This design was run with a modified .lib file in place of the original IHP SG13G2 PDK's. Gate delays, capacitances and power were changed (see the excerpt below), so these are not the results of the original IHP SG13G2. The PDK's .lef, .gds and wire RC files are unchanged.

File: src/rtl/bcd_fmt_pkg.sv
// -----------------------------------------------------------------------------
// bcd_fmt_pkg
// Shared types and constants for the bcd_formatter block.
//   state_t  : converter FSM states (IDLE / SHIFT / DONE)
//   SIGN_POS : sign nibble shown as blank/zero
//   SIGN_NEG : sign nibble shown as minus
//   MAG_MAX  : largest magnitude the three display digits can show
//   BCD_W    : width of the packed BCD accumulator and output word
// Optional feature macro used by the block: BCD_FMT_SAT_EN
// -----------------------------------------------------------------------------
package bcd_fmt_pkg;

  typedef enum logic [1:0] {
    IDLE  = 2'd0,
    SHIFT = 2'd1,
    DONE  = 2'd2
  } state_t;

  localparam logic [3:0]  SIGN_POS = 4'h0;
  localparam logic [3:0]  SIGN_NEG = 4'h1;
  localparam int unsigned MAG_MAX  = 999;
  localparam int          BCD_W    = 16;

endpackage : bcd_fmt_pkg

File: src/rtl/bcd_formatter_add3.sv
// -----------------------------------------------------------------------------
// bcd_add3
// Combinational double-dabble digit correction: a BCD digit of 5 or more gets
// +3 so that the following left shift carries correctly into the next digit.
// Ports:
//   digit_i [3:0] : BCD digit before correction
//   digit_o [3:0] : corrected digit
// -----------------------------------------------------------------------------
module bcd_add3 (
  input  logic [3:0] digit_i,
  output logic [3:0] digit_o
);

  assign digit_o = (digit_i >= 4'd5) ? (digit_i + 4'd3) : digit_i;

endmodule : bcd_add3

File: src/rtl/bcd_formatter.sv
// -----------------------------------------------------------------------------
// bcd_formatter
// Sequential signed-binary (tenths) to packed-BCD converter for the four-digit
// seven-segment driver. Converts iteratively with shift-and-add-3 and presents
// {sign, decade, unit, tenth}, held stable between conversions.
//
// Parameters:
//   IN_W : input width, two's complement, 4..16
// Ports:
//   clk      : clock, rising edge
//   rstn     : synchronous active-low reset
//   in_data  : signed value in tenths
//   in_valid : conversion request (held until in_ready)
//   in_ready : idle, a request is accepted on this edge
//   data     : {sign, decade, unit, tenth}, registered
//   done     : one-cycle pulse when data updates
//   ovf      : magnitude was clamped to 999 (only with BCD_FMT_SAT_EN)
//
// Optional feature macro: BCD_FMT_SAT_EN
//   defined   : magnitudes above 999 clamp to 999 and raise ovf
//   undefined : thousands digit is dropped (magnitude modulo 1000), no ovf port
// -----------------------------------------------------------------------------
module bcd_formatter
  import bcd_fmt_pkg::*;
#(
  parameter int IN_W = 12
) (
  input  logic             clk,
  input  logic             rstn,
  input  logic [IN_W-1:0]  in_data,
  input  logic             in_valid,
  output logic             in_ready,
  output logic [BCD_W-1:0] data,
  output logic             done
`ifdef BCD_FMT_SAT_EN
  ,
  output logic             ovf
`endif
);

  // One extra bit so that -2^(IN_W-1) has an exact magnitude.
  localparam int MAG_W = IN_W + 1;
  // The BCD accumulator sits directly above the magnitude so a single left
  // shift of the whole vector moves the next binary bit into the BCD digits.
  localparam int ACC_W = BCD_W + MAG_W;
  localparam int CNT_W = 5;

  state_t             state_q, state_d;
  logic [ACC_W-1:0]   acc_q, acc_d;
  logic [CNT_W-1:0]   cnt_q, cnt_d;
  logic               sign_q, sign_d;
  logic [BCD_W-1:0]   data_q, data_d;
  logic               done_q, done_d;

  logic [MAG_W-1:0]   in_ext;
  logic [MAG_W-1:0]   mag_raw;
  logic [MAG_W-1:0]   mag_load;
  logic [BCD_W-1:0]   bcd_corr;
  logic [ACC_W-1:0]   acc_corr;

  // ---------------------------------------------------------------------------
  // Magnitude of the incoming sample
  // ---------------------------------------------------------------------------
  assign in_ext  = {in_data[IN_W-1], in_data};
  assign mag_raw = in_data[IN_W-1] ? (-in_ext) : in_ext;

`ifdef BCD_FMT_SAT_EN
  logic clamp;
  logic sat_q, sat_d;
  logic ovf_q, ovf_d;

  assign clamp    = (17'(mag_raw) > 17'(MAG_MAX));
  assign mag_load = clamp ? MAG_W'(MAG_MAX) : mag_raw;
  assign ovf      = ovf_q;
`else
  assign mag_load = mag_raw;
`endif

  // ---------------------------------------------------------------------------
  // Per-digit add-3 correction of the BCD part of the accumulator
  // ---------------------------------------------------------------------------
  for (genvar gi = 0; gi < BCD_W / 4; gi++) begin : g_digit
    bcd_add3 u_add3 (
      .digit_i (acc_q[MAG_W + 4*gi +: 4]),
      .digit_o (bcd_corr[4*gi +: 4])
    );
  end

  assign acc_corr = {bcd_corr, acc_q[MAG_W-1:0]};

  // ---------------------------------------------------------------------------
  // State register
  // ---------------------------------------------------------------------------
  always_ff @(posedge clk) begin
    if (!rstn) begin
      state_q <= IDLE;
      acc_q   <= '0;
      cnt_q   <= '0;
      sign_q  <= 1'b0;
      data_q  <= '0;
      done_q  <= 1'b0;
`ifdef BCD_FMT_SAT_EN
      sat_q   <= 1'b0;
      ovf_q   <= 1'b0;
`endif
    end else begin
      state_q <= state_d;
      acc_q   <= acc_d;
      cnt_q   <= cnt_d;
      sign_q  <= sign_d;
      data_q  <= data_d;
      done_q  <= done_d;
`ifdef BCD_FMT_SAT_EN
      sat_q   <= sat_d;
      ovf_q   <= ovf_d;
`endif
    end
  end

  // ---------------------------------------------------------------------------
  // Next-state logic
  // ---------------------------------------------------------------------------
  always_comb begin
    state_d = state_q;
    acc_d   = acc_q;
    cnt_d   = cnt_q;
    sign_d  = sign_q;
    data_d  = data_q;
    done_d  = 1'b0;
`ifdef BCD_FMT_SAT_EN
    sat_d   = sat_q;
    ovf_d   = ovf_q;
`endif

    case (state_q)
      IDLE: begin
        if (in_valid) begin
          sign_d  = in_data[IN_W-1];
          acc_d   = {{BCD_W{1'b0}}, mag_load};
          cnt_d   = '0;
`ifdef BCD_FMT_SAT_EN
          sat_d   = clamp;
`endif
          state_d = SHIFT;
        end
      end

      SHIFT: begin
        acc_d = acc_corr << 1;
        cnt_d = cnt_q + CNT_W'(1);
        // cnt_q == IN_W marks the MAG_W-th shift.
        if (cnt_q == CNT_W'(IN_W)) begin
          state_d = DONE;
        end
      end

      DONE: begin
        // Thousands digit (top nibble of the accumulator) is not shown.
        data_d  = {sign_q ? SIGN_NEG : SIGN_POS, acc_q[MAG_W +: 12]};
        done_d  = 1'b1;
`ifdef BCD_FMT_SAT_EN
        ovf_d   = sat_q;
`endif
        state_d = IDLE;
      end

      default: begin
        state_d = IDLE;
      end
    endcase
  end

  assign in_ready = (state_q == IDLE);
  assign data     = data_q;
  assign done     = done_q;

endmodule : bcd_formatter

File: config.mk
export PLATFORM = ihp-sg13g2
export DESIGN_NAME = bcd_formatter
export DESIGN_NICKNAME = d
export VERILOG_FILES = /design/src/rtl/bcd_fmt_pkg.sv /design/src/rtl/bcd_formatter_add3.sv /design/src/rtl/bcd_formatter.sv
export SDC_FILE = /design/constraint.sdc
export NUM_CORES = 1
export LEC_CHECK = 0
export BUFFER_PORTS_ARGS = -buffer_cell sg13g2_buf_2
export CORE_MARGIN = 22
export CORE_UTILIZATION = 33
export DETAILED_ROUTE_END_ITERATION = 8
export GPL_ROUTABILITY_DRIVEN = 0
export LIB_FILES = /design/modified/sg13g2_stdcell_typ_1p20V_25C.lib
export PLACE_DENSITY = 0.49
export SYNTH_ARGS = -nofsm -noshare
export SYNTH_HDL_FRONTEND = slang
export SYNTH_SLANG_ARGS = --single-unit
File: constraint.sdc
create_clock -name clk -period 1.55 [get_ports clk]
set_clock_uncertainty 0.1 [all_clocks]
set_input_delay 0.2325 -clock clk [delete_from_list [all_inputs] [get_ports clk]]
set_output_delay 0.2325 -clock clk [all_outputs]
set_load 0.01 [all_outputs]
File: ihp-sg13g2_excerpts/config.mk
# Some lines of ihp-sg13g2/config.mk
# The design's config.mk overrides what is set with ?=.
export DONT_USE_CELLS += \
sg13g2_lgcp_1 \
sg13g2_sighold \
sg13g2_slgcp_1 \
sg13g2_dfrbp_2
export IO_PLACER_V ?= Metal2
export IO_PLACER_H ?= Metal3
export MIN_ROUTING_LAYER    ?= Metal2
export MAX_ROUTING_LAYER    ?= Metal5
File: ihp-sg13g2_excerpts/tech.lef
# Some lines of ihp-sg13g2/lef/sg13g2_tech.lef
LAYER Metal1
  TYPE ROUTING ;
  DIRECTION HORIZONTAL ;
  PITCH 0.42 ;
  WIDTH 0.16 ;
END Metal1
LAYER Metal2
  TYPE ROUTING ;
  DIRECTION VERTICAL ;
  PITCH 0.48 ;
  WIDTH 0.20 ;
END Metal2
LAYER Metal3
  TYPE ROUTING ;
  DIRECTION HORIZONTAL ;
  PITCH 0.42 ;
  WIDTH 0.20 ;
END Metal3
LAYER Metal4
  TYPE ROUTING ;
  DIRECTION VERTICAL ;
  PITCH 0.48 ;
  WIDTH 0.20 ;
END Metal4
LAYER Metal5
  TYPE ROUTING ;
  DIRECTION HORIZONTAL ;
  PITCH 0.42 ;
  WIDTH 0.20 ;
END Metal5
# Some lines of ihp-sg13g2/lef/sg13g2_stdcell.lef
SITE CoreSite
  CLASS CORE ;
  SIZE 0.48 BY 3.78 ;
END CoreSite
File: ihp-sg13g2_excerpts/setRC.tcl
# Some lines of ihp-sg13g2/setRC.tcl
# Resistance in kohm and capacitance in pF, per um of wire. Final timing uses extracted values instead.
set_layer_rc -layer Metal2 -resistance 2.53519E-03 -capacitance 1.69121E-04
set_layer_rc -layer Metal3 -resistance 1.54329E-03 -capacitance 1.82832E-04
set_layer_rc -layer Metal4 -resistance 6.31424E-04 -capacitance 1.66454E-04
set_layer_rc -layer Metal5 -resistance 6.84051E-04 -capacitance 8.57431E-05
set_wire_rc -signal -resistance 2.07259E-03 -capacitance 1.73072E-04
set_wire_rc -clock -resistance 2.48603E-03 -capacitance 1.44812E-04
File: ihp-sg13g2_excerpts/modified/cells.lib
/* modified .lib (not the original values) */
/* An excerpt, not the whole library; the values are the modified ones that the flow read. Cells:
   for some kinds of gate, the type with the most instances after synthesis of run 1. It also covers
   part of the worst setup path after synthesis of run 1. Some of that path's arcs have their delay
   table, with only the index points near the path's slews and loads. Of an arc's conditions, only
   those that set its delay on the path are kept. Further tables are examples, with their first few
   index points only. Other cells, attributes and tables are omitted. */
/* /design/modified/sg13g2_stdcell_typ_1p20V_25C.lib (modified) */
library (sg13g2_stdcell_typ_1p20V_25C) {
  delay_model : table_lookup;
  capacitive_load_unit (1,pf);
  leakage_power_unit : "1pW";
  time_unit : "1ns";
  voltage_unit : "1V";
  nom_voltage : 1.2;
  power_lut_template (POWER_7x7ds1) {
    variable_1 : input_transition_time;
    variable_2 : total_output_net_capacitance;
  }
  lu_table_template (TIMING_DELAY_7x7ds1) {
    variable_1 : input_net_transition;
    variable_2 : total_output_net_capacitance;
  }
  power_lut_template (passive_POWER_7x1ds1) {
    variable_1 : input_transition_time;
  }
  cell (sg13g2_a21oi_1) {
    area : 9.072;
    cell_leakage_power : 96.1607;
    pin (Y) {
      direction : "output";
      function : "!((A1*A2)+B1)";
      internal_power () {
        related_pin : "B1";
        rise_power (POWER_7x7ds1) {
          index_1 ("0.0186, 0.0966");
          index_2 ("0.001, 0.0234");
          values ( \
            "0.00233707, 0.00280336", \
            "0.00227512, 0.00254401" \
          );
        }
      }
    }
    pin (A1) {
      direction : "input";
      capacitance : 0.00319476;
      rise_capacitance : 0.00316508;
      fall_capacitance : 0.00322444;
    }
    pin (A2) {
      direction : "input";
      capacitance : 0.00323246;
      rise_capacitance : 0.00328157;
      fall_capacitance : 0.00318335;
    }
    pin (B1) {
      direction : "input";
      capacitance : 0.00305099;
      rise_capacitance : 0.00312573;
      fall_capacitance : 0.00297626;
    }
  }
  cell (sg13g2_a22oi_1) {
    area : 10.8486;
    pin (Y) {
      direction : "output";
      function : "!((A1*A2)+(B1*B2))";
      timing () {
        related_pin : "B1";
        timing_sense : negative_unate;
        timing_type : combinational;
        when : "(A1 * !A2)";
        cell_fall (TIMING_DELAY_7x7ds1) {
          index_1 ("0.0186, 0.0966, 0.174");
          index_2 ("0.001, 0.0234");
          values ( \
            "0.0577556, 0.194809", \
            "0.0956586, 0.249569", \
            "0.118702, 0.295993" \
          );
        }
      }
    }
    pin (A1) {
      direction : "input";
      capacitance : 0.00328983;
      rise_capacitance : 0.0032654;
      fall_capacitance : 0.00331425;
    }
    pin (A2) {
      direction : "input";
      capacitance : 0.00328143;
      rise_capacitance : 0.00333588;
      fall_capacitance : 0.00322699;
    }
    pin (B1) {
      direction : "input";
      capacitance : 0.00322014;
      rise_capacitance : 0.00336555;
      fall_capacitance : 0.00307474;
    }
    pin (B2) {
      direction : "input";
      capacitance : 0.00319631;
      rise_capacitance : 0.00326352;
      fall_capacitance : 0.00312912;
    }
  }
  cell (sg13g2_and2_1) {
    area : 9.072;
    cell_leakage_power : 132.106;
    pin (X) {
      direction : "output";
      function : "(A*B)";
      timing () {
        related_pin : "A";
        timing_sense : positive_unate;
        timing_type : combinational;
        cell_rise (TIMING_DELAY_7x7ds1) {
          index_1 ("0.3294, 0.6408, 1.263");
          index_2 ("0.001, 0.0234");
          values ( \
            "0.216726, 0.323302", \
            "0.274449, 0.391555", \
            "0.352031, 0.488522" \
          );
        }
      }
    }
    pin (A) {
      direction : "input";
      capacitance : 0.00251713;
      rise_capacitance : 0.00251893;
      fall_capacitance : 0.00251533;
    }
    pin (B) {
      direction : "input";
      capacitance : 0.00251076;
      rise_capacitance : 0.0025636;
      fall_capacitance : 0.00245791;
    }
  }
  cell (sg13g2_buf_1) {
    area : 7.2576;
    cell_leakage_power : 127.968;
    pin (X) {
      direction : "output";
      function : "A";
    }
    pin (A) {
      direction : "input";
      capacitance : 0.00194652;
      rise_capacitance : 0.00197175;
      fall_capacitance : 0.00192128;
    }
  }
  cell (sg13g2_buf_8) {
    area : 23.5872;
    pin (X) {
      direction : "output";
      function : "A";
      timing () {
        related_pin : "A";
        timing_sense : positive_unate;
        timing_type : combinational;
        cell_rise (TIMING_DELAY_7x7ds1) {
          index_1 ("0.0186, 0.0966, 0.174");
          index_2 ("0.001, 0.1872");
          values ( \
            "0.0608987, 0.140295", \
            "0.10211, 0.182788", \
            "0.128921, 0.211739" \
          );
        }
      }
    }
    pin (A) {
      direction : "input";
      capacitance : 0.00736657;
      rise_capacitance : 0.00748961;
      fall_capacitance : 0.00724354;
    }
  }
  cell (sg13g2_dfrbpq_1) {
    area : 48.9888;
    cell_leakage_power : 362.466;
    pin (Q) {
      direction : "output";
      function : "IQ";
      timing () {
        related_pin : "CLK";
        timing_sense : non_unate;
        timing_type : rising_edge;
        cell_fall (TIMING_DELAY_7x7ds1) {
          index_1 ("0.0186, 0.0966, 0.174");
          index_2 ("0.001, 0.0234");
          values ( \
            "0.191313, 0.259306", \
            "0.237949, 0.306098", \
            "0.269299, 0.337413" \
          );
        }
      }
    }
    pin (CLK) {
      direction : "input";
      capacitance : 0.00274198;
      rise_capacitance : 0.00293966;
      fall_capacitance : 0.00251136;
      internal_power () {
        rise_power (passive_POWER_7x1ds1) {
          index_1 ("0.0186, 0.0966, 0.174");
          values ( \
            "0.0157969, 0.0152445, 0.0152823" \
          );
        }
      }
    }
    pin (D) {
      direction : "input";
      capacitance : 0.00140542;
      rise_capacitance : 0.00139543;
      fall_capacitance : 0.00141542;
    }
    pin (RESET_B) {
      direction : "input";
      capacitance : 0.00503579;
      rise_capacitance : 0.00504562;
      fall_capacitance : 0.0050276;
    }
    ff (IQ,IQN) {
      clear : "RESET_B'";
      clocked_on : "CLK";
      next_state : "D";
    }
  }
  cell (sg13g2_inv_1) {
    area : 5.4432;
    cell_leakage_power : 42.8422;
    pin (Y) {
      direction : "output";
      function : "!(A)";
      timing () {
        related_pin : "A";
        timing_sense : negative_unate;
        timing_type : combinational;
        cell_rise (TIMING_DELAY_7x7ds1) {
          index_1 ("0.0186, 0.0966, 0.174");
          index_2 ("0.001, 0.0234");
          values ( \
            "0.0337261, 0.139231", \
            "0.0653268, 0.208902", \
            "0.0811133, 0.264089" \
          );
        }
      }
    }
    pin (A) {
      direction : "input";
      capacitance : 0.0025807;
      rise_capacitance : 0.00262728;
      fall_capacitance : 0.00253414;
    }
  }
  cell (sg13g2_mux2_1) {
    area : 18.144;
    cell_leakage_power : 330.094;
    pin (X) {
      direction : "output";
      function : "(!S*A0)+(S*A1)";
      timing () {
        related_pin : "A0";
        timing_sense : positive_unate;
        timing_type : combinational;
        cell_rise (TIMING_DELAY_7x7ds1) {
          index_1 ("0.0186, 0.0966, 0.174");
          index_2 ("0.001, 0.0234, 0.039");
          values ( \
            "0.155525, 0.294546, 0.38193", \
            "0.225436, 0.365112, 0.452686", \
            "0.27301, 0.414444, 0.5023" \
          );
        }
      }
    }
    pin (A0) {
      direction : "input";
      capacitance : 0.00255811;
      rise_capacitance : 0.00259717;
      fall_capacitance : 0.00251903;
    }
    pin (A1) {
      direction : "input";
      capacitance : 0.00265384;
      rise_capacitance : 0.00269275;
      fall_capacitance : 0.00261493;
    }
    pin (S) {
      direction : "input";
      capacitance : 0.00464629;
      rise_capacitance : 0.00468886;
      fall_capacitance : 0.00460371;
    }
  }
  cell (sg13g2_nand2_1) {
    area : 7.2576;
    cell_leakage_power : 58.4968;
    pin (Y) {
      direction : "output";
      function : "!(A*B)";
      timing () {
        related_pin : "A";
        timing_sense : negative_unate;
        timing_type : combinational;
        cell_rise (TIMING_DELAY_7x7ds1) {
          index_1 ("0.0186, 0.0966");
          index_2 ("0.001, 0.0234, 0.039");
          values ( \
            "0.0293062, 0.11205, 0.167824", \
            "0.0563802, 0.167072, 0.224835" \
          );
        }
      }
    }
    pin (A) {
      direction : "input";
      capacitance : 0.00294365;
      rise_capacitance : 0.00298619;
      fall_capacitance : 0.0029011;
    }
    pin (B) {
      direction : "input";
      capacitance : 0.00303768;
      rise_capacitance : 0.00315795;
      fall_capacitance : 0.0029174;
    }
  }
  cell (sg13g2_nor2_1) {
    area : 7.2576;
    cell_leakage_power : 108.63;
    pin (Y) {
      direction : "output";
      function : "!(A+B)";
    }
    pin (A) {
      direction : "input";
      capacitance : 0.00282783;
      rise_capacitance : 0.00280133;
      fall_capacitance : 0.00285434;
    }
    pin (B) {
      direction : "input";
      capacitance : 0.00271473;
      rise_capacitance : 0.00278328;
      fall_capacitance : 0.00264617;
    }
  }
  cell (sg13g2_nor2_2) {
    area : 10.8864;
    pin (Y) {
      direction : "output";
      function : "!(A+B)";
      timing () {
        related_pin : "A";
        timing_sense : negative_unate;
        timing_type : combinational;
        cell_rise (TIMING_DELAY_7x7ds1) {
          index_1 ("0.0186, 0.0966, 0.174");
          index_2 ("0.0234, 0.039, 0.0648");
          values ( \
            "0.21453, 0.306151, 0.457007", \
            "0.276534, 0.369763, 0.521473", \
            "0.324675, 0.423342, 0.578071" \
          );
        }
      }
    }
    pin (A) {
      direction : "input";
      capacitance : 0.00539709;
      rise_capacitance : 0.00535457;
      fall_capacitance : 0.00543961;
    }
    pin (B) {
      direction : "input";
      capacitance : 0.00521202;
      rise_capacitance : 0.00534854;
      fall_capacitance : 0.00507548;
    }
  }
  cell (sg13g2_o21ai_1) {
    area : 9.072;
    cell_leakage_power : 122.841;
    pin (Y) {
      direction : "output";
      function : "!((A1+A2)*B1)";
      timing () {
        related_pin : "A1";
        timing_sense : negative_unate;
        timing_type : combinational;
        cell_rise (TIMING_DELAY_7x7ds1) {
          index_1 ("0.0186, 0.0966");
          index_2 ("0.001, 0.0234");
          values ( \
            "0.114299, 0.382402", \
            "0.163046, 0.437815" \
          );
        }
      }
      internal_power () {
        related_pin : "B1";
        rise_power (POWER_7x7ds1) {
          index_1 ("0.0186, 0.0966");
          index_2 ("0.001, 0.0234, 0.039");
          values ( \
            "0.0024166, 0.00314943, 0.00313855", \
            "0.00219775, 0.00281263, 0.00286824" \
          );
        }
      }
    }
    pin (A1) {
      direction : "input";
      capacitance : 0.00337155;
      rise_capacitance : 0.00346418;
      fall_capacitance : 0.00327892;
    }
    pin (A2) {
      direction : "input";
      capacitance : 0.0033406;
      rise_capacitance : 0.00352754;
      fall_capacitance : 0.00315366;
    }
    pin (B1) {
      direction : "input";
      capacitance : 0.00320963;
      rise_capacitance : 0.00329962;
      fall_capacitance : 0.00311964;
    }
  }
  cell (sg13g2_or3_1) {
    area : 12.7008;
    cell_leakage_power : 140.211;
    pin (X) {
      direction : "output";
      function : "(A+B+C)";
      timing () {
        related_pin : "A";
        timing_sense : positive_unate;
        timing_type : combinational;
        cell_rise (TIMING_DELAY_7x7ds1) {
          index_1 ("0.0186, 0.0966, 0.174");
          index_2 ("0.001, 0.0234, 0.039");
          values ( \
            "0.075531, 0.15467, 0.205811", \
            "0.123367, 0.202968, 0.254062", \
            "0.15589, 0.236768, 0.287818" \
          );
        }
      }
    }
    pin (A) {
      direction : "input";
      capacitance : 0.00225698;
      rise_capacitance : 0.00226618;
      fall_capacitance : 0.00224778;
    }
    pin (B) {
      direction : "input";
      capacitance : 0.00219904;
      rise_capacitance : 0.00223101;
      fall_capacitance : 0.00216707;
    }
    pin (C) {
      direction : "input";
      capacitance : 0.00209068;
      rise_capacitance : 0.00217447;
      fall_capacitance : 0.0020069;
    }
  }
  cell (sg13g2_tiehi) {
    area : 7.2576;
    cell_leakage_power : 54.5821;
    pin (L_HI) {
      direction : "output";
      function : "1";
    }
  }
  cell (sg13g2_xor2_1) {
    area : 14.5152;
    cell_leakage_power : 160.791;
    pin (X) {
      direction : "output";
      function : "(A^B)";
      timing () {
        related_pin : "A";
        timing_sense : non_unate;
        timing_type : combinational;
        cell_rise (TIMING_DELAY_7x7ds1) {
          index_1 ("0.0186, 0.0966, 0.174");
          index_2 ("0.001, 0.0234, 0.039");
          values ( \
            "0.103945, 0.337481, 0.497428", \
            "0.154591, 0.396068, 0.556536", \
            "0.185585, 0.445385, 0.607197" \
          );
        }
      }
    }
    pin (A) {
      direction : "input";
      capacitance : 0.00603253;
      rise_capacitance : 0.00610433;
      fall_capacitance : 0.00596072;
    }
    pin (B) {
      direction : "input";
      capacitance : 0.00539239;
      rise_capacitance : 0.00547761;
      fall_capacitance : 0.00530717;
    }
  }
}
(results with the modified .lib)
# Yosys cells after proc, flatten, opt, wreduce, memory -nomap -nowiden
# Cells that the tools add are included.
dict set report totals {
  word_cells 40
  register_bits 54
  output_inout_bits 18
}
dict set report op_classes {
  addsub 6
  order_cmp 4
  reduce_logical 5
  eq_ne 5
  mux 14
}
# operator count
set op_table {}
lappend op_table {{case mux 29 bit (2 select lines)} 1}
lappend op_table {{two-way mux 29 bit} 1}
lappend op_table {{greater-or-equal comparator 4 x 3 -> 1 bit, second input constant} 4}
lappend op_table {{two-way mux 13 bit} 1}
lappend op_table {{negator 13 bit} 1}
lappend op_table {{adder 4 x 2 -> 4 bit, second input constant} 3}
lappend op_table {{two-way mux 4 bit} 3}
lappend op_table {{case mux 5 bit (2 select lines)} 1}
lappend op_table {{AND reduction 2 bit} 3}
lappend op_table {{adder 5 x 1 -> 5 bit, second input constant} 1}
lappend op_table {{equality test 5 x 4 -> 1 bit, second input constant} 1}
lappend op_table {{two-way mux 5 bit} 1}
lappend op_table {{two-way mux 2 bit} 2}
lappend op_table {{inequality test 2 bit, second input constant} 2}
lappend op_table {{case mux 2 bit (2 select lines)} 1}
lappend op_table {{adder 3 x 2 -> 3 bit, second input constant} 1}
lappend op_table {{two-way mux 3 bit} 1}
lappend op_table {{equality test 2 x 1 -> 1 bit, second input constant} 1}
lappend op_table {{equality test 2 bit, second input constant} 1}
lappend op_table {{zero test 2 bit} 1}
lappend op_table {{two-way mux 1 bit} 2}
lappend op_table {{nonzero test 2 bit} 1}

# Longest topological paths before layout
# Gate-level depths: netlist of run 1.
dict set report depth {
  ltp_word 4
  mapped_depth 6
  depth_no_buf 4
}

# By module
# From an unflattened synthesis of run 1, not the netlist that was laid out.
dict set report hier_totals {
  cells_unflattened 290
  hier_area_um2 4787.4
}
# module cells_per_inst n_inst seq_area_each_um2 area_each_um2
set modules_own_cells {}
lappend modules_own_cells {bcd_formatter 251 1 2302.5 4346.7}
lappend modules_own_cells {bcd_add3 13 3 0.0 146.9}

# Worst setup path after synthesis of run 1
# Ideal clock, no wire load.
dict set report synth_path {
  path_type {flip-flop to flip-flop}
  from {register state_q[1]}
  to {register acc_q[9]}
  required_time_ns 1.273
  path_stages_with_launch 7
  slack_ns 0.054
  period_less_slack_ns 1.496
  n_path_buf 2
  setup_ns 0.177
  t_arrival_ns 1.219
  path_cell_list {dfrbpq_1 -> buf_16 -> nor2_2 -> and2_1 -> buf_8 -> a22oi_1 -> o21ai_1}
}
dict set report synth_between {
  elab_chain_len 3
  word_cells_on_any_way 6
  cone_classes {eq/ne: 2; mux: 1; reduce/logical: 3}
}
# element line_no
set synth_lines {}
lappend synth_lines {{from (decl)} bcd_formatter.sv:48} ;# state_t state_q, state_d;
lappend synth_lines {{from (signal assigned)} bcd_formatter.sv:107} ;# state_q <= state_d;
lappend synth_lines {{zero test 2 bit (*)} -}
lappend synth_lines {{net in_ready} bcd_formatter.sv:32} ;# output logic in_ready,
lappend synth_lines {{inequality test 2 bit (no source line) or nonzero test 2 bit (tied branches)} -}
lappend synth_lines {{AND reduction 2 bit (no source line)} -}
lappend synth_lines {{to (signal assigned)} bcd_formatter.sv:97} ;# acc_q <= '0;
lappend synth_lines {{to (signal assigned)} bcd_formatter.sv:108} ;# acc_q <= acc_d;
lappend synth_lines {{to (decl)} bcd_formatter.sv:49} ;# logic [ACC_W-1:0] acc_q, acc_d;
# The timed path passes the listed nets; every way through them passes the cells marked *.
# A chain may end at the register's enable or synchronous reset.

# Worst setup path after layout of run 1
dict set report layout_path {
  from {register state_q[0]}
  to {register acc_q[23]}
}
dict set report layout_between {
  elab_chain_len 3
  word_cells_on_any_way 6
  cone_classes {eq/ne: 2; mux: 1; reduce/logical: 3}
}
# element line_no
set layout_lines {}
lappend layout_lines {{equality test 2 x 1 -> 1 bit or zero test 2 bit (tied branches)} bcd_formatter.sv:135} ;# case (state_q)
lappend layout_lines {{nonzero test 2 bit (no source line) or inequality test 2 bit (tied branches)} -}
lappend layout_lines {{AND reduction 2 bit (no source line)} -}
# Parallel ways exist; a longest one is shown, timed or not.

# Cells and area after synthesis of run 1, for the excerpt's cell types
# cell count area_um2
set synth_cells_by_type {}
lappend synth_cells_by_type {dfrbpq_1 47 2302.5}
lappend synth_cells_by_type {o21ai_1 46 417.3}
lappend synth_cells_by_type {nand2_1 37 268.5}
lappend synth_cells_by_type {a21oi_1 31 281.2}
lappend synth_cells_by_type {nor2_1 20 145.2}
lappend synth_cells_by_type {a22oi_1 18 195.3}
lappend synth_cells_by_type {buf_1 13 94.3}
lappend synth_cells_by_type {and2_1 8 72.6}
lappend synth_cells_by_type {inv_1 7 38.1}
lappend synth_cells_by_type {or3_1 6 76.2}
lappend synth_cells_by_type {xor2_1 4 58.1}
lappend synth_cells_by_type {mux2_1 3 54.4}
lappend synth_cells_by_type {buf_8 2 47.2}
lappend synth_cells_by_type {nor2_2 2 21.8}
lappend synth_cells_by_type {tiehi 1 7.3}
lappend synth_cells_by_type {{other types (17)} 47 535.2}
lappend synth_cells_by_type {{all cells} 292 4615.2}

# Worst setup path after synthesis of run 1, arc by arc
# Ideal clock, no wire load.
dict set report synth_path_start {
  path_type {flip-flop to flip-flop}
  launch_clock_arrival_ns 0.0000
}
# cell arc edges input_transition_ns load_cap_pF cell_delay_ns t_out_ns
set synth_arcs {}
lappend synth_arcs {dfrbpq_1 {CLK to Q} {rise to fall} 0.0000 0.0144 0.2209 0.2209}
lappend synth_arcs {buf_16 {A to X} {fall to fall} 0.0657 0.0253 0.0979 0.3188}
lappend synth_arcs {nor2_2 {A to Y} {fall to rise} 0.0244 0.0381 0.3054 0.6242}
lappend synth_arcs {and2_1 {A to X} {rise to rise} 0.3485 0.0075 0.2513 0.8756}
lappend synth_arcs {buf_8 {A to X} {rise to rise} 0.0781 0.0192 0.1002 0.9758}
lappend synth_arcs {a22oi_1 {B1 to Y} {rise to fall} 0.0282 0.0033 0.0766 1.0523}
lappend synth_arcs {o21ai_1 {A1 to Y} {fall to rise} 0.0950 0.0014 0.1669 1.2192}
dict set report synth_capture {
  t_arrival_ns 1.2192
  required_time_ns 1.2733
  slack_ns 0.0541
}

(results with the modified .lib)
==> results of run 1 <==
==> cell usage after synthesis (5+ instances only) <==
cell              n  area [µm²]
sg13g2_nor3_1     7        63.5
sg13g2_nand3_1    7        63.5
sg13g2_a22oi_1   18         195
sg13g2_or3_1      6        76.2
sg13g2_nor2_1    20         145
sg13g2_nand2_1   37         269
sg13g2_or2_1      5        45.4
sg13g2_dfrbpq_1  47        2300
sg13g2_inv_1      7        38.1
sg13g2_and2_1     8        72.6
sg13g2_nor2b_1    5        45.4
sg13g2_o21ai_1   46         417
sg13g2_a21oi_1   31         281
sg13g2_buf_1     13        94.3
==> layer usage <==
metal,GRT usage,up-vias
Metal5,0,-
Metal4,0,0
Metal3,0.0691,10
Metal2,0.106,921
Metal1,-,1237
==> placed cells by master, fill, tap and decap left out, types with 10 or more instances in the layout <==
| master | count |
|---|---|
| sg13g2_a22oi_1 | 18 |
| sg13g2_buf_4 | 10 |
| sg13g2_a21oi_1 | 31 |
| sg13g2_dfrbpq_1 | 45 |
| sg13g2_nand2_1 | 37 |
| sg13g2_buf_1 | 36 |
| sg13g2_o21ai_1 | 46 |
| sg13g2_nor2_1 | 20 |
| sg13g2_tiehi | 47 |
| sg13g2_buf_2 | 41 |
==> cell families after synthesis <==
| group | after synthesis | share of synthesized area |
|---|---|---|
| buf+inv | 28 | 0.0594 |
| xor+xnor | 6 | 0.0189 |
| flops | 47 | 0.499 |
| simple gates | 110 | 0.212 |
| mux | 3 | 0.0118 |
| compound gates | 96 | 0.196 |
| other cells | 2 | 0.00315 |
==> registers in the layout (all words and copies together) (netlist names) <==
name,cells
done,1
data,13
cnt_q,5
sign_q,1
acc_q,25
state_q,2
==> final cells by class <==
class                           instances  area [µm²]  share of cell area
Sequential cell                        47        2310               0.417
Multi-Input combinational cell        215        2040               0.368
Timing Repair Buffer                   78         648               0.117
Clock buffer                            9         131              0.0236
Clock inverter                          1        5.44            0.000984
Inverter                                8        45.4             0.00820
Tie cell                               50         363              0.0656
==> metrics by stage <==
step,std cells,util,setup WS [ps],hold WS [ps]
after floorplan,340,-,54.1,253
final,408,0.400,106,128
after global routing,408,0.400,3.09,118
after global placement,392,0.385,1.20,279
after detailed placement,392,0.385,-16.5,292
after CTS,402,0.395,5.87,118
==> critical path: stages, from the launching register on <==
cell	delay, ps
sg13g2_dfrbpq_2	280
sg13g2_buf_2	120
sg13g2_or2_1	140
sg13g2_a21oi_1	140
sg13g2_buf_2	200
sg13g2_buf_1	120
sg13g2_nand2_1	70
sg13g2_o21ai_1	80
==> timing repair <==
| item | CTS | global route |
|---|---|---|
| setup buffers | 0 | 6 |
| setup endpoints to repair | 0 | 35 |
| resized for setup | 0 | 7 |
| hold buffers | 0 | 0 |
==> where the power goes <==
group	switching, mW	internal, mW
Clock	0.262	0.188
Combinational	0.115	0.0756
Sequential	0.0175	2.40
==> how the worst max path moves through the flow <==
stage	end	slack, ps	cells past startpoint
floorplan	acc_q[9]$_SDFFE_PN0P_	50	6
global placement	acc_q[8]$_SDFFE_PN0P_	1	6
detailed placement	acc_q[11]$_SDFFE_PN0P_	-20	5
CTS	in_ready	6	3
global route	acc_q[24]$_SDFFE_PN0P_	3	5
finish	acc_q[23]$_SDFFE_PN0P_	110	7
==> out/qor.yml, run 1 <==
setup_path:
  ff2ff_setup_slack_ps: 110
  crit-reg2reg-launch: "state_q[0]$_SDFFE_PN0P_"
  worstRegToRegCells: 7
  timing.setup.critical_path_class: "reg2reg"
  arrival_ps: 1420
  critPathLaunchType: "register"
  cp-startpoint: "state_q[0]$_SDFFE_PN0P_"
  endpoint_kind: "register"
  required_ps: 1520
  critical_path_peak_fanout: 8
  rr_endpoint: "acc_q[23]$_SDFFE_PN0P_"
worst_hold_path:
  min-delay-path-class: "in2reg"
  hold_path_startpoint: "rstn"
  hold_depth: 2
  hold-path-endpoint: "cnt_q[4]$_SDFFE_PN0P_"
clocking:
  cts.path.max_buffers: 2
  htree_num_levels: 3
  clock_sink_count: 47
  cts-buffers-inserted: 9
  clock-root-buffer: "sg13g2_buf_4"
  clk-insertion-delay-late_ps: 250
  tritoncts_clock_tree: "built"
  clkTransAtPathRegs_ps: 60
global_route:
  number_of_antenna_violations_at_the_first_check_in_global_routing: 0
  global_route_wire_length_before_repair_um: 12800
  global_route.usage.total: 0.0428
  grt_pass1_vias: 2146
  grt_overflow_total: 0
  pin_count_of_the_biggest_net_entering_global_routing: 9
placement:
  placement.io_buffers: 29
  post-dp-hpwl_um: 6290
  placed_cell_area_um2: 5330
timing:
  drv_fanout: 0
  finalCriticalPeriod_ps: 1440
  setup-tns-final_ps: 0
  rsz0062_at_grt: "false"
  finalSetupViolCount: 0
  max_slew.worst_pin.slew_ps: 477
  slew_headroom: 0.810
  period_share: 0.932
  final_hold_violation_count: 0
  fmax_mhz: 692
  drv_slew: 0
job:
  maxCapViolations: 0
detailed_routing:
  drt_iter0_drc: 96
  total_vias_in_the_final_route: 2168
  drt-vias-per-instance: 5.31
  wl_per_cell_um: 20.2
  detail_route_metal3_wl_um: 3730
  drtAntennaViolNets: 0
  dr.pass1.iters: 4
  drc: 0
  route.layer.metal2.wl_um: 4460
  metal4_wirelength_um: 33
  routed_wl_um: 8230
  dr.max_layer_used: "Metal4"
yosys:
  synthesis.instances: 292
  synth_cell_type_count: 32
  postSynth.topFlopCell: "sg13g2_dfrbpq_1"
  post_synth.cell_area_avg_um2: 15.8
  synth-seq-area-share: 0.499
  area_of_the_mapped_netlist_um2: 4620
  warnings_synthesis: 1
  ffs_latches_synth: 47
floorplan:
  core_um2: 13800
  placement_rows: 31
  die_area_um2: 26300
  die_y_um: 162
  die_width_um: 162
  ioPinCount: 33
  initial_core_utilization: 0.334
  tap-cell-count: 0
final_layout:
  area.growth.synth_to_final_pct: 19.9
  fillerInstances: 894
  antenna-diode-count: 0
  numnets_final: 424
  stdcell_area_um2: 5530
  drive_above_1_share: 0.147
power_and_ir_drop:
  report.power.total_mw: 3.06
  cellPowerDensity_nw_per_um2: 553
  cellLeakagePower_nw: 503
  power.ir.vdd_worst_v: 0.00833
outcome:
  status: "completed"
Power figures use the tool's default switching activity.
==> run 2, diff against run 1 <==
Settings changed: CELL_PAD_IN_SITES_DETAIL_PLACEMENT set to 1, CELL_PAD_IN_SITES_GLOBAL_PLACEMENT set to 1, PLACE_DENSITY 0.49 to not set, PLACE_DENSITY_LB_ADDON set to 0.1.
(results with the modified .lib)
==> run 2 against run 1 <==
Compared with the run above: clock-buffer cell count is the same; final area up 1.1%; via count rose by 3.2%; cell count up 1.7%; critical path depth unchanged; sequential power is essentially flat; worst setup slack improved by 14 ps; non-clock buffer count grew 7; total power increased by 0.36%; die area did not move; sequential share of layout area decreased by 0.45 points; hold slack got worse by 29 ps; largest cell class unchanged.
==> out/qor.yml, run 2 (synthesis gave the netlist of run 1 again) <==
outcome:
  status: "completed"  # unchanged
global_route:
  pin_count_of_the_biggest_net_entering_global_routing: 9  # unchanged
  global_route.usage.total: 0.0484  # was 0.0428
  global_route_wire_length_before_repair_um: 14400  # was 12800 µm
  grt_pass1_vias: 2376  # was 2146
  grt_overflow_total: 0  # unchanged
  number_of_antenna_violations_at_the_first_check_in_global_routing: 0  # unchanged
setup_path:
  critical_path_peak_fanout: 8  # unchanged
  endpoint_kind: "register"  # unchanged
  crit-reg2reg-launch: "state_q[0]$_SDFFE_PN0P_"  # unchanged
  arrival_ps: 1400  # was 1420 ps
  required_ps: 1520  # about the same
  critPathLaunchType: "register"  # unchanged
  ff2ff_setup_slack_ps: 120  # was 110 ps
  worstRegToRegCells: 7  # unchanged
  timing.setup.critical_path_class: "reg2reg"  # unchanged
  rr_endpoint: "acc_q[23]$_SDFFE_PN0P_"  # unchanged
worst_hold_path:
  min-delay-path-class: "in2reg"  # unchanged
  hold_depth: 2  # unchanged
  hold-path-endpoint: "cnt_q[4]$_SDFFE_PN0P_"  # unchanged
  hold_path_startpoint: "rstn"  # unchanged
floorplan:
  die_y_um: 162  # unchanged
  core_um2: 13800  # unchanged
  tap-cell-count: 0  # unchanged
  initial_core_utilization: 0.334  # unchanged
  ioPinCount: 33  # unchanged
  placement_rows: 31  # unchanged
  die_width_um: 162  # unchanged
  die_area_um2: 26300  # unchanged
timing:
  final_hold_violation_count: 0  # unchanged
  fmax_mhz: 699  # was 692 MHz
  max_slew.worst_pin.slew_ps: 312  # was 477 ps
  slew_headroom: 0.875  # was 0.810
  setup-tns-final_ps: 0  # unchanged
  rsz0062_at_grt: "false"  # unchanged
  finalSetupViolCount: 0  # unchanged
  final.setup.worst_slack_ps: 119  # was 106 ps
  drv_slew: 0  # unchanged
  period_share: 0.923  # was 0.932
  drv_fanout: 0  # unchanged
  finalCriticalPeriod_ps: 1430  # was 1440 ps
final_layout:
  final_core_utilization: 0.404  # was 0.400
  top_library_cells_by_usage_in_the_layout_fill_and_taps_aside: "47 x sg13g2_tiehi, 47 x sg13g2_buf_1, 46 x sg13g2_o21ai_1"  # was 47 x sg13g2_tiehi, 46 x sg13g2_o21ai_1, 45 x sg13g2_dfrbpq_1
  fillerInstances: 1023  # was 894
  layout.area.seq_um2: 2310  # unchanged
  antenna-diode-count: 0  # unchanged
  area.growth.synth_to_final_pct: 21.2  # was 19.9%
  largest_register_ff_count: 25  # unchanged
  fin_cells: 415  # was 408
  top_register: "acc_q"  # unchanged
  numnets_final: 431  # was 424
  multiInputGateArea_um2: 2050  # was 2040 µm²
  drive_above_1_share: 0.142  # was 0.147
clocking:
  clk-insertion-delay-late_ps: 260  # was 250 ps
  cts.path.max_buffers: 2  # unchanged
  tritoncts_clock_tree: "built"  # unchanged
  clkTransAtPathRegs_ps: 50  # was 60 ps
  clock-root-buffer: "sg13g2_buf_4"  # unchanged
  post_cts_hold_buffer_count: 0  # unchanged
  cts-buffers-inserted: 9  # unchanged
  htree_num_levels: 3  # unchanged
  clock_sink_count: 47  # unchanged
detailed_routing:
  routed_wl_um: 9060  # was 8230 µm
  drt-vias-per-instance: 5.39  # was 5.31
  drc: 0  # unchanged
  wl_per_cell_um: 21.8  # was 20.2 µm
  drt_iter0_drc: 79  # was 96
  dr.pass1.iters: 4  # unchanged
  total_vias_in_the_final_route: 2238  # was 2168
  drtAntennaViolNets: 0  # unchanged
placement:
  placed_cells: 398  # was 392
  placement.io_buffers: 29  # unchanged
  placement.setup.worst_slack_ps: 3.63  # was -16.5 ps
  post-dp-hpwl_um: 7140  # was 6290 µm
power_and_ir_drop:
  power.ir.vdd_worst_v: 0.00901  # was 0.00833 V
  cellPowerDensity_nw_per_um2: 549  # was 553 nW/µm²
  cellLeakagePower_nw: 465  # was 503 nW
job:
  maxCapViolations: 0  # unchanged
## run 2: what timing repair did
action,in CTS,in global routing
pin swaps,1,2
setup endpoints to repair,3,33
resized for setup,3,9
endpoints found under the hold margin,0,0
setup buffers,2,5
## run 2: area by class of cell
type / instances / area share
inverter: 8 / 0.00811
timing repair buffer: 85 / 0.124
clock inverter: 1 / 0.000973
clock buffer: 9 / 0.0234
sequential: 47 / 0.412
multi-input combinational: 215 / 0.367
tie: 50 / 0.0649
## run 2: worst max path at each step
stage                             from                endpoint  slack [ps]  cells past startpoint
6_report       state_q[0]$_SDFFE_PN0P_  acc_q[23]$_SDFFE_PN0P_         120                      7
5_1_grt        state_q[0]$_SDFFE_PN0P_   cnt_q[1]$_SDFFE_PN0P_           9                      7
4_1_cts        state_q[1]$_SDFFE_PN0P_   cnt_q[1]$_SDFFE_PN0P_           4                      6
3_5_place_dp                in_data[0]  acc_q[11]$_SDFFE_PN0P_           4                      5
3_3_place_gp                in_data[0]  acc_q[11]$_SDFFE_PN0P_           2                      5
2_1_floorplan  state_q[1]$_SDFFE_PN0P_   acc_q[9]$_SDFFE_PN0P_          50                      6
## run 2: power by group
part | internal, mW | switching, mW
clock network | 0.188 | 0.262
logic | 0.0767 | 0.124
registers | 2.40 | 0.0183
total | 2.67 | 0.404
## run 2: through the flow
step                area, µm²  power [mW]  hold WS (ps)
detailed placement       5360        2.65           284
CTS                      5520        3.10          87.3
finish                   5590        3.07          98.7
floorplan                4960        2.57           253
global placement         5360        2.65           280
global route             5590        3.17          82.9
## run 2: layer usage
layer   up-vias  routed length (µm)  track usage
Metal3        4                4010       0.0749
Metal5        -                   0            0
Metal2      976                5030        0.125
Metal4        0                  19            0
Metal1     1258                   -            -
## run 2: worst max-delay path: stages, from the launching register on
cell             delay (ps)
sg13g2_dfrbpq_2         260
sg13g2_buf_2            110
sg13g2_or2_1            160
sg13g2_a21oi_2          150
sg13g2_buf_2            180
sg13g2_buf_1            120
sg13g2_nand2_1           80
sg13g2_o21ai_1           90
==> run 3, diff against run 2 <==
Settings changed: SYNTH_HIERARCHICAL set to 1.
(results with the modified .lib)
==> run 3 against run 2 <==
Compared with the run above: global-route usage is 0.17 points lower; sequential cell count stayed put; worst setup slack worse by 30 ps; via count is 2.1% lower; first-iteration DRC count is 7.6% higher; non-clock buffer count is 8 higher; register-to-register slack worse by 20 ps; cell count is 0.96% higher.
==> out/qor.yml, run 3 <==
outcome:
  status: "completed"  # unchanged
power_and_ir_drop:
  cellPowerDensity_nw_per_um2: 519  # was 549 nW/µm²
  report.power.total_mw: 3.06  # was 3.07 mW
  power.ir.vdd_worst_v: 0.00523  # was 0.00901 V
  cellLeakagePower_nw: 468  # was 465 nW
global_route:
  pin_count_of_the_biggest_net_entering_global_routing: 9  # unchanged
  grt_pass1_vias: 2388  # was 2376
  global_route_wire_length_before_repair_um: 14300  # was 14400 µm
  grtUsagemetal4: 0  # unchanged
  use_metal3: 0.0736  # was 0.0749
  gr-max-usage-layer: "Metal2"  # unchanged
  global_route.usage.total: 0.0467  # was 0.0484
  grt_overflow_total: 0  # unchanged
  gr-usage-metal2: 0.118  # was 0.125
  number_of_antenna_violations_at_the_first_check_in_global_routing: 0  # unchanged
placement:
  placement.io_buffers: 29  # unchanged
  post-dp-hpwl_um: 6880  # was 7140 µm
  placement.setup.worst_slack_ps: -183  # was 3.63 ps
clocking:
  tritoncts_clock_tree: "built"  # unchanged
  clock-root-buffer: "sg13g2_buf_4"  # unchanged
  post_cts_hold_buffer_count: 0  # unchanged
  cts-buffers-inserted: 9  # unchanged
  cts.path.max_buffers: 2  # unchanged
  htree_num_levels: 3  # unchanged
  clkTransAtPathRegs_ps: 50  # about the same
  clk-insertion-delay-late_ps: 250  # was 260 ps
  clock_sink_count: 47  # unchanged
timing:
  finalCriticalPeriod_ps: 1460  # was 1430 ps
  period_share: 0.943  # was 0.923
  slew_headroom: 0.893  # was 0.875
  drv_fanout: 0  # unchanged
  setup-tns-final_ps: 0  # unchanged
  finalSetupViolCount: 0  # unchanged
  final.setup.worst_slack_ps: 89.1  # was 119 ps
  drv_slew: 0  # unchanged
  rsz0062_at_grt: "true"  # was false
  final_hold_violation_count: 0  # unchanged
  fmax_mhz: 684  # was 699 MHz
  max_slew.worst_pin.slew_ps: 269  # was 312 ps
final_layout:
  drive_above_1_share: 0.174  # was 0.142
  final_common_cell: "sg13g2_tiehi"
  top_register: "acc_q"  # unchanged
  area.growth.synth_to_final_pct: 23.5  # was 21.2%
  final_core_utilization: 0.419  # was 0.404
  top_library_cells_by_usage_in_the_layout_fill_and_taps_aside: "47 x sg13g2_tiehi, 46 x sg13g2_buf_1, 45 x sg13g2_dfrbpq_1"  # was 47 x sg13g2_tiehi, 47 x sg13g2_buf_1, 46 x sg13g2_o21ai_1
  numnets_final: 435  # was 431
  largest_register_ff_count: 25  # unchanged
  antenna-diode-count: 0  # unchanged
floorplan:
  die_area_um2: 26900  # was 26300 µm²
  initial_core_utilization: 0.339  # was 0.334
  die_width_um: 164  # was 162 µm
  placement_rows: 31  # unchanged
  ioPinCount: 33  # unchanged
  tap-cell-count: 0  # unchanged
  die_y_um: 164  # was 162 µm
  core_um2: 14100  # was 13800 µm²
worst_hold_path:
  min-delay-path-class: "in2reg"  # unchanged
  hold_depth: 4  # was 2
detailed_routing:
  wl_per_cell_um: 21.2  # was 21.8 µm
  drtAntennaViolNets: 0  # unchanged
  drt-vias-per-instance: 5.23  # was 5.39
  total_vias_in_the_final_route: 2190  # was 2238
  drc: 0  # unchanged
  dr.pass1.iters: 4  # unchanged
  drt_iter0_drc: 85  # was 79
  routed_wl_um: 8870  # was 9060 µm
setup_path:
  crit_chain: "buf_2 > or4_1 > o21ai_1 > xnor2_1 > nor2_1 > o21ai_1"  # was buf_2 > or2_1 > a21oi_2 > buf_2 > buf_1 > nand2_1 > o21ai_1
  cpPeakStageDelay_ps: 340  # was 260 ps
  crit_family: "simple AND/OR/NAND/NOR gates"  # was buffers and inverters
  timing.setup.critical_path_class: "in2reg"  # was reg2reg
  worstRegToRegCells: 7  # unchanged
  cp_num_cells: 6  # was 7
  required_ps: 1520  # about the same
  critPathLaunchType: "primary input"  # was register
  critPathMostFrequentCell: "sg13g2_o21ai_1"  # was sg13g2_buf_2
  endpoint_kind: "register"  # unchanged
  cpMaxStageDelayCell: "sg13g2_or4_1"  # was sg13g2_dfrbpq_2
  critical_path_peak_fanout: 7  # was 8
  critical_path_buf_inv_count: 1  # was 3
  arrival_ps: 1430  # was 1400 ps
yosys:
  warnings_synthesis: 6  # was 1
  area_of_the_mapped_netlist_um2: 4760  # was 4620 µm²
  post_synth.cell_area_avg_um2: 16.5  # was 15.8 µm²
  synthesis.instances: 288  # was 292
job:
  maxCapViolations: 0  # unchanged
[run 3: tightest hold or removal path, stage by stage]
cell	delay, ps
sg13g2_buf_2	70
sg13g2_nor3_1	80
sg13g2_o21ai_1	90
sg13g2_a21oi_1	90
[run 3: metrics by stage]
stage          cell area (µm²)  std cells  hold slack (ps)
2_1_floorplan             5110        336              251
3_3_place_gp              5600        401              282
3_5_place_dp              5600        401              286
4_1_cts                   5740        411              252
5_1_grt                   5890        419              258
6_report                  5890        419              266
[run 3: report_power, final]
| group | total, mW | switching [mW] | internal (mW) |
|---|---|---|---|
| clock network | 0.457 | 0.268 | 0.188 |
| registers | 2.41 | 0.0136 | 2.39 |
| logic | 0.195 | 0.105 | 0.0894 |
| total | 3.06 | 0.387 | 2.67 |
[run 3: cell type report]
type | instances | area [µm²]
clock buffers | 9 | 131
clock inverters | 1 | 5.44
fillers | 1020 | 8180
inverters | 24 | 132
multi-input cells | 195 | 2130
flip-flops and latches | 47 | 2310
tie cells | 50 | 363
repair buffers | 93 | 820
[run 3: timing repair]
item / CTS / global route
pin swaps: 1 / 5
setup buffers: 0 / 8
hold endpoints to repair: 0 / 0
gates resized for setup: 2 / 21
setup endpoints to repair: 20 / 42
[run 3: final timing paths]
path | from | to | slack [ps]
worst max-delay path | in_data[1] | acc_q[5]$_SDFFE_PN0P_ | 90
worst min-delay path | in_data[9] | acc_q[9]$_SDFFE_PN0P_ | 270
worst min register to register | acc_q[6]$_SDFFE_PN0P_ | acc_q[6]$_SDFFE_PN0P_ | 300
worst max register to register | state_q[0]$_SDFFE_PN0P_ | cnt_q[4]$_SDFFE_PN0P_ | 100
[run 3: per-layer routing]
layer / up-vias / part of all wire / wire length, µm
Metal5: - / 0 / 0
Metal3: 22 / 0.45 / 3950
Metal1: 1222 / - / -
Metal4: 0 / 0.015 / 137
Metal2: 946 / 0.54 / 4780
